==> config.mk <==
export PLATFORM = ihp-sg13g2
export DESIGN_NAME = digest_piso
export DESIGN_NICKNAME = d
export VERILOG_FILES = /design/src/rtl/digest_piso.sv
export SDC_FILE = /design/constraint.sdc
export NUM_CORES = 1
export LEC_CHECK = 0
export ABC_CLOCK_PERIOD_IN_PS = 4500
export BUFFER_PORTS_ARGS = -buffer_cell sg13g2_buf_2
export CORE_ASPECT_RATIO = 1.75
export CORE_MARGIN = 17
export CORE_UTILIZATION = 33
export CTS_BUF_LIST = sg13g2_buf_8
export CTS_CLUSTER_DIAMETER = 80
export DETAILED_ROUTE_END_ITERATION = 8
export SYNTH_ARGS = -nofsm -noshare
export SYNTH_HDL_FRONTEND = slang
export SYNTH_SLANG_ARGS = --single-unit
==> constraint.sdc <==
create_clock -name clk -period 4.5 [get_ports clk]
set_input_delay 0.225 -clock clk [delete_from_list [all_inputs] [get_ports clk]]
set_output_delay 0.225 -clock clk [all_outputs]
set_load 0.1 [all_outputs]
==> src/rtl/digest_piso.sv <==
// digest_piso: serialises a 256-bit digest to a byte-wide UART transmitter.
// Bytes go out big-endian. Each byte is handed over with a one-cycle tx_dv
// strobe, and the block then waits for tx_done before sending the next byte.
// Build option HEX_ASCII_EN: when defined, the block sends 64 lowercase hex
// characters followed by a carriage return (8'h0D). When undefined, it sends
// 32 raw bytes.
module digest_piso (
  input  logic         clk,
  input  logic         rst,
  input  logic         digest_valid,
  input  logic [255:0] digest,
  input  logic         tx_done,
  output logic         tx_dv,
  output logic [7:0]   tx_byte,
  output logic         busy,
  output logic         done
);

`ifdef HEX_ASCII_EN
  localparam logic [6:0] TOTAL = 7'd65;
`else
  localparam logic [6:0] TOTAL = 7'd32;
`endif

  typedef enum logic [1:0] {IDLE, SEND, WAIT, FINISH} state_t;

  state_t         r_state;
  state_t         w_next;
  logic [255:0]   r_shift;
  logic [6:0]     r_cnt;
  logic           w_capture;
  logic           w_advance;
  logic [7:0]     w_char;

  // State register
  always_ff @(posedge clk or posedge rst) begin
    if (rst) r_state <= IDLE;
    else     r_state <= w_next;
  end

  // Next-state logic plus the capture and advance strobes for the datapath
  always_comb begin
    w_next    = r_state;
    w_capture = 1'b0;
    w_advance = 1'b0;
    case (r_state)
      IDLE: begin
        if (digest_valid) begin
          w_capture = 1'b1;
          w_next    = SEND;
        end
      end
      SEND: w_next = WAIT;
      WAIT: begin
        if (tx_done) begin
          if (r_cnt == TOTAL - 7'd1) begin
            w_next = FINISH;
          end else begin
            w_advance = 1'b1;
            w_next    = SEND;
          end
        end
      end
      FINISH:  w_next = IDLE;
      default: w_next = IDLE;
    endcase
  end

  // Shift register and byte/character counter
  always_ff @(posedge clk or posedge rst) begin
    if (rst) begin
      r_shift <= '0;
      r_cnt   <= '0;
    end else if (w_capture) begin
      r_shift <= digest;
      r_cnt   <= '0;
    end else if (w_advance) begin
      r_cnt <= r_cnt + 7'd1;
`ifdef HEX_ASCII_EN
      // Each byte produces two characters, so shift after the low nibble.
      if (r_cnt[0]) r_shift <= {r_shift[247:0], 8'h00};
`else
      r_shift <= {r_shift[247:0], 8'h00};
`endif
    end
  end

`ifdef HEX_ASCII_EN
  logic [3:0] w_nib;
  // Select the nibble for the current character and convert it to ASCII hex
  always_comb begin
    w_nib  = r_cnt[0] ? r_shift[251:248] : r_shift[255:252];
    w_char = (w_nib < 4'd10) ? ({4'h0, w_nib} + 8'h30) : ({4'h0, w_nib} + 8'h57);
    if (r_cnt == TOTAL - 7'd1) w_char = 8'h0D;
  end
`else
  assign w_char = r_shift[255:248];
`endif

  assign tx_dv   = (r_state == SEND);
  assign busy    = (r_state != IDLE);
  assign done    = (r_state == FINISH);
  assign tx_byte = (r_state == IDLE) ? '0 : w_char;

endmodule

==> metrics.yaml, run 1 <==
status: "complete, no violations"
yosys.area_share.simple_pct: 26.81
synth_comb_area_leader: "simple AND/OR/NAND/NOR gates"
ant_nets: 0
wl_um: 69190
drv_fanout: 0
power.density_nw_per_um2: 290.1
power_leakage_nw: 3607
track_usage_pct: 8.003
synth_xor_area_share_pct: 0.04934
finalSetupTns_ps: 0
grt_pass1_wl_um: 105300
mostFrequentLayoutCell: "buf_1"
internal_power_mw: 6.752
ys_warn_count: 1
cts.sink_count: 265
cts_buffers: 43
drc: 0
die_y_um: 429.0
cts_buffer_depth: 3
htree_levels: 3
dp_hpwl_um: 55980
ir_drop_uv: 3945
avgSynthCellArea_sq_um: 16.54
die_x_um: 259.7
worstSkewPairLatency_ps: 300
p_sw_mw: 2.581
overflow: 0
rsz0062_at_grt: "false"
power_frac_clock_pct: 15.4
slew_headroom_pct: 81.10
area_growth_syn_to_layout_pct: 9.405
initial_core_util_pct: 33.57
critPathArrivalTime_ps: 2500
cts_tree: "done"
die-area_sq_um: 111400
comb_power_share_pct: 31.9
top_usage_layer: "Metal2"
seq_area_frac_synth_pct: 44.13
max_cap_viol_count: 0
syn-num-nets: 2039
io-pin-count: 271
critPathLaunchType: "register"
cts_setup_buffers: 0
worst_pin_slew_ps: 473.8
clk_pin_slew_ps: 30
critPathLaunch: "r_cnt[0]$_DFFE_PP0P_"
max_freq_mhz: 430.5
routabilityCongestion: 0.5791
wl_per_cell_um: 31.11
r2r_cells: 9
synth_compound_area_share_pct: 12.97
min_period_ps: 2323
endpoint: "r_shift[87]$_DFFE_PP0P_"
crit_fanout: 8
end_kind: "register"
cp.required_ps: 4680
drv_slew: 0
drive_gt1_share_pct: 14.57
synth_mux_area_share_pct: 0.3700
critPathKind: "register to register"
layout_common_cells: "324 x buf_1, 270 x buf_2, 265 x dfrbpq_1"
row_count: 103
taps: 0
hold_viol: 0
setup_violations: 0
ys_seq_elements: 265
antenna_found_initial: 0
netlist_instances: 1779
synth_cell_types: 28
swShare_pct: 27.65
cts_hold_buf: 0
dr.pass1.iters: 5
grt_pass1_vias: 14764
root_buffer: "buf_8"
use_metal3_pct: 12.75
grt_max_degree: 9
antenna_cells: 0
viasPerCell: 6.508
p_seq_share_pct: 52.7
finalCritPeriodShare_pct: 51.61
utilization_pct: 36.72
vias: 14474
port_buffers: 270
use_metal4_pct: 0.06963
regToRegSetupSlack_ps: 2180
post_cts_resized: 0
core_area_sq_um: 87650
first_iter_violations: 980
skew_ps: 12.89
finalNetCount: 2475
hold_path.class: "input port to register"
timing.rr.end: "r_shift[87]$_DFFE_PP0P_"
syn_area_sq_um: 29420
grt_use_metal2_pct: 19.96
reg2reg_from: "r_cnt[0]$_DFFE_PP0P_"
-- registers in the layout (all words and copies together) (netlist names) --
signal	cells
r_state	2
r_cnt	7
r_shift	256
-- synthesized netlist by cell type --
library cell | number | share of area [%]
nand4_1 | 2 | 0.074
buf_8 | 28 | 2.2
nor3_1 | 224 | 6.9
buf_4 | 15 | 0.74
or4_1 | 1 | 0.049
buf_2 | 106 | 3.3
a21oi_2 | 1 | 0.049
nand3_1 | 2 | 0.062
nor2_1 | 28 | 0.69
a21o_1 | 1 | 0.043
mux2_1 | 6 | 0.37
nor4_1 | 1 | 0.037
or3_1 | 237 | 10
buf_16 | 26 | 4.0
a221oi_1 | 240 | 12
a22oi_1 | 8 | 0.29
buf_1 | 28 | 0.69
a21oi_1 | 8 | 0.25
nand3b_1 | 1 | 0.043
nand2_1 | 20 | 0.49
nor2b_1 | 2 | 0.062
o21ai_1 | 16 | 0.49
and3_1 | 16 | 0.69
xnor2_1 | 1 | 0.049
nor4_2 | 1 | 0.074
dfrbpq_1 | 265 | 44
and2_1 | 240 | 7.4
inv_1 | 255 | 4.7
-- metrics by stage --
stage          worst slack, ps  hold WS (ps)  cells  power, mW  cell area [sq um]
2_1_floorplan             1803         271.2   1779      7.136              29420
3_3_place_gp              2272         284.3   2170      7.844              31000
3_5_place_dp              2161         287.0   2170      7.915              31000
4_1_cts                   2168         59.88   2224      9.371              32190
5_1_grt                   1937         54.56   2224      9.850              32190
6_report                  2177         95.27   2224      9.337              32190
-- cells by family after synthesis --
kind of cell	count (synthesis)
AND/OR/NAND/NOR	775
buffers and inverters	458
AO/OA/AOI/OAI	274
flip-flops	265
multiplexers	6
XOR/XNOR	1
-- worst max-delay path: stages (launching register included) --
cell,delay (ps)
dfrbpq_1,230
nand4_1,290
nor4_2,450
buf_1,280
buf_1,190
buf_1,170
buf_1,180
buf_1,190
nor3_1,70
or3_1,150
-- power groups by stage --
stage	registers, mW	logic, mW	clock network, mW
after CTS	4.92	2.99	1.46
after global placement	4.94	2.91	0
after floorplan	4.91	2.22	0
final	4.92	2.98	1.44
after detailed placement	4.95	2.96	0
after global routing	4.98	3.33	1.55
-- final cells by class --
cell class	instances	area, sq um
fill	5647	55460
sequential	265	12980
multi-input combinational	1056	11830
timing repair buffer	594	4801
inverter	255	1390
clock buffer	49	1156
clock inverter	5	30.84
-- layer usage --
metal,wire (um),vias to the layer above
Metal5,4,-
Metal4,1924,2
Metal2,35570,6715
Metal1,-,7350
Metal3,31700,407
-- worst min-delay path by stage --
stage | depth (start not counted) | to | startpoint
after floorplan | 2 | r_shift[0]$_DFFE_PP0P_ | r_shift[0]$_DFFE_PP0P_
after global placement | 2 | r_shift[7]$_DFFE_PP0P_ | r_shift[7]$_DFFE_PP0P_
after detailed placement | 2 | r_shift[6]$_DFFE_PP0P_ | r_shift[6]$_DFFE_PP0P_
after CTS | 3 | r_shift[6]$_DFFE_PP0P_ | digest[6]
after global routing | 3 | r_shift[0]$_DFFE_PP0P_ | digest[0]
final | 3 | r_shift[6]$_DFFE_PP0P_ | digest[6]
No activity file was read; power rests on OpenSTA's default activity.
==> run 2: changes to the inputs <==
ABC_CLOCK_PERIOD_IN_PS = 2150   (was 4500)
clock period = 2.15 ns   (was 4.5 ns; I/O delays follow)
==> metrics.yaml, run 2 (same netlist as run 1, synthesis figures left out) <==
status: "complete, no violations"
wl_per_cell_um: 31.04  # -0.23%
mostFrequentLayoutCell: "buf_1"
reg_top3: "r_shift (256), r_cnt (7), r_state (2)"
worstSkewPairLatency_ps: 320  # +20 ps
largest_reg_flops: 256  # unchanged
min_period_ps: 1943
routabilityCongestion: 0.5807  # +0.28%
clk_pin_slew_ps: 30  # about the same
wl_um: 71080  # +2.7%
skew_ps: 19.95  # +7.063 ps
crit_slowest_cell: "dfrbpq_1"
power_leakage_nw: 3574  # -0.91%
htree_levels: 3  # unchanged
finalSetupTns_ps: 0  # unchanged
post-place-ws_ps: 384.2  # -1777 ps
ir_drop_uv: 8441  # +110%
layout_common_cells: "320 x buf_1, 292 x buf_2, 265 x dfrbpq_1"
cts_tree: "done"
swShare_pct: 27.61  # -0.036 points
end_kind: "output pin"
drc: 0  # unchanged
wl_metal4_um: 2676  # +39%
top_register: "r_shift"
viasPerCell: 6.496  # -0.19%
grt_pass1_vias: 14910  # +0.99%
port_buffers: 270  # unchanged
vias: 14875  # +2.8%
grt_max_degree: 9  # unchanged
p_sw_mw: 5.447  # +110%
core_area_sq_um: 87650  # unchanged
die_y_um: 429.0  # unchanged
antenna_cells: 0  # unchanged
initial_core_util_pct: 33.57  # unchanged
critPathKind: "register to output pin"
worst_pin_slew_ps: 288.0  # -185.8 ps
drive_gt1_share_pct: 15.63  # +1.1 points
critical-path-max-stage-delay_ps: 200  # -250 ps
cts_buffer_depth: 3  # unchanged
max_freq_mhz: 514.8
critPathLaunchType: "register"
power.density_nw_per_um2: 594.4  # +100%
whs_path_depth: 3  # unchanged
comb_power_share_pct: 32.3  # +0.4 points
r2r_cells: 8  # -1
fill_cells: 5564  # -1.5%
route.metal3.wl_um: 32280  # +1.8%
dr.pass1.iters: 5  # unchanged
drv_slew: 0  # unchanged
finalCritPeriodShare_pct: 90.35
track_usage_pct: 8.239  # +0.24 points
drv_fanout: 0  # unchanged
hold_viol: 0  # unchanged
rsz0062_at_grt: "false"
max_cap_viol_count: 0  # unchanged
antenna_found_initial: 0  # unchanged
wl_metal2_um: 36130  # +1.6%
ant_nets: 0  # unchanged
area_growth_syn_to_layout_pct: 12.80
setup_slack_ps: 207.4  # -1970 ps
internal_power_mw: 14.28  # +110%
cts.sink_count: 265  # unchanged
row_count: 103  # unchanged
root_buffer: "buf_8"
power_frac_clock_pct: 15.5  # about the same
cts_buffers: 43  # unchanged
die_x_um: 259.7  # unchanged
slew_headroom_pct: 88.51  # +7.4 points
setup_violations: 0  # unchanged
crit_fanout: 8  # unchanged
grt_pass1_wl_um: 107600  # +2.2%
cp.required_ps: 2040  # -2640 ps
hold_path.class: "input port to register"
path_cells: "nor2_1 -> buf_2 -> buf_2 -> buf_1 -> buf_1 -> buf_1 -> nor2_1 -> buf_2"
io-pin-count: 271  # unchanged
finalNetCount: 2542  # +2.7%
dp_hpwl_um: 57270  # +2.3%
taps: 0  # unchanged
p_seq_share_pct: 52.2  # -0.5 points
highest_layer: "Metal5"
overflow: 0  # unchanged
first_iter_violations: 1114  # +14%
cts_setup_buffers: 0  # unchanged
critPathArrivalTime_ps: 1840  # -660 ps
die-area_sq_um: 111400  # unchanged
run 2: cell types whose count changed in the layout (fill, tap and decap cells not counted), sizes merged:
cell / previous run / this run
buf: 643 / 674
inv: 260 / 258
dlygate4sd3: 0 / 37
run 2: through the flow:
| step | std cells | total power, mW | hold slack (ps) | util (%) | area (sq um) |
|---|---|---|---|---|---|
| floorplan | 1779 | 14.90 | 203.1 | - | 29430 |
| global placement | 2200 | 16.47 | 284.7 | 35.81 | 31380 |
| detailed placement | 2200 | 16.62 | 283.7 | 35.81 | 31380 |
| CTS | 2272 | 19.74 | 8.687 | 37.53 | 32890 |
| global route | 2290 | 20.76 | 0.007522 | 37.86 | 33190 |
| finish | 2290 | 19.73 | 55.03 | 37.86 | 33190 |
run 2: critical path, delay by kind of cell, from the launching register on:
kind          cells  cell delay, ps
buf+inv           6            1130
flops             1             200
simple gates      2             190
run 2: area by class of cell:
class / instances / area [sq um] / share of cell area [%]
Clock inverter: 3 / 18.14 / 0.05467
Multi-Input combinational cell: 1056 / 11830 / 35.64
Sequential cell: 265 / 12980 / 39.12
Inverter: 255 / 1393 / 4.199
Timing Repair Buffer: 661 / 5786 / 17.43
Clock buffer: 50 / 1179 / 3.554
run 2: power groups by stage:
stage	logic [mW]	clock network [mW]	registers (mW)
detailed placement	6.26	0	10.4
CTS	6.34	3.10	10.3
floorplan	4.65	0	10.3
finish	6.37	3.07	10.3
global route	7.07	3.28	10.4
global placement	6.13	0	10.3
run 2: final timing paths:
check	startpoint	to	slack, ps
max	r_state[1]$_DFFE_PP0P_	tx_byte[4]	210
min	digest[180]	r_shift[180]$_DFFE_PP0P_	60
max reg2reg	r_cnt[0]$_DFFE_PP0P_	r_shift[38]$_DFFE_PP0P_	350
min reg2reg	r_shift[98]$_DFFE_PP0P_	r_shift[98]$_DFFE_PP0P_	310
max in group asynchronous	rst	r_shift[212]$_DFFE_PP0P_	1330
min in group asynchronous	rst	r_shift[66]$_DFFE_PP0P_	210
run 2: metal layers:
layer | vias to the layer above | track usage, %
Metal1 | 7501 | -
Metal2 | 6888 | 20.67
Metal3 | 484 | 12.94
Metal4 | 2 | 0.1973
Metal5 | - | 0
run 2: what timing repair did:
item | CTS | global route
resized for setup | 0 | 1
endpoints found under the hold margin | 19 | 18
setup endpoints to repair | 0 | 5
hold buffers | 19 | 18
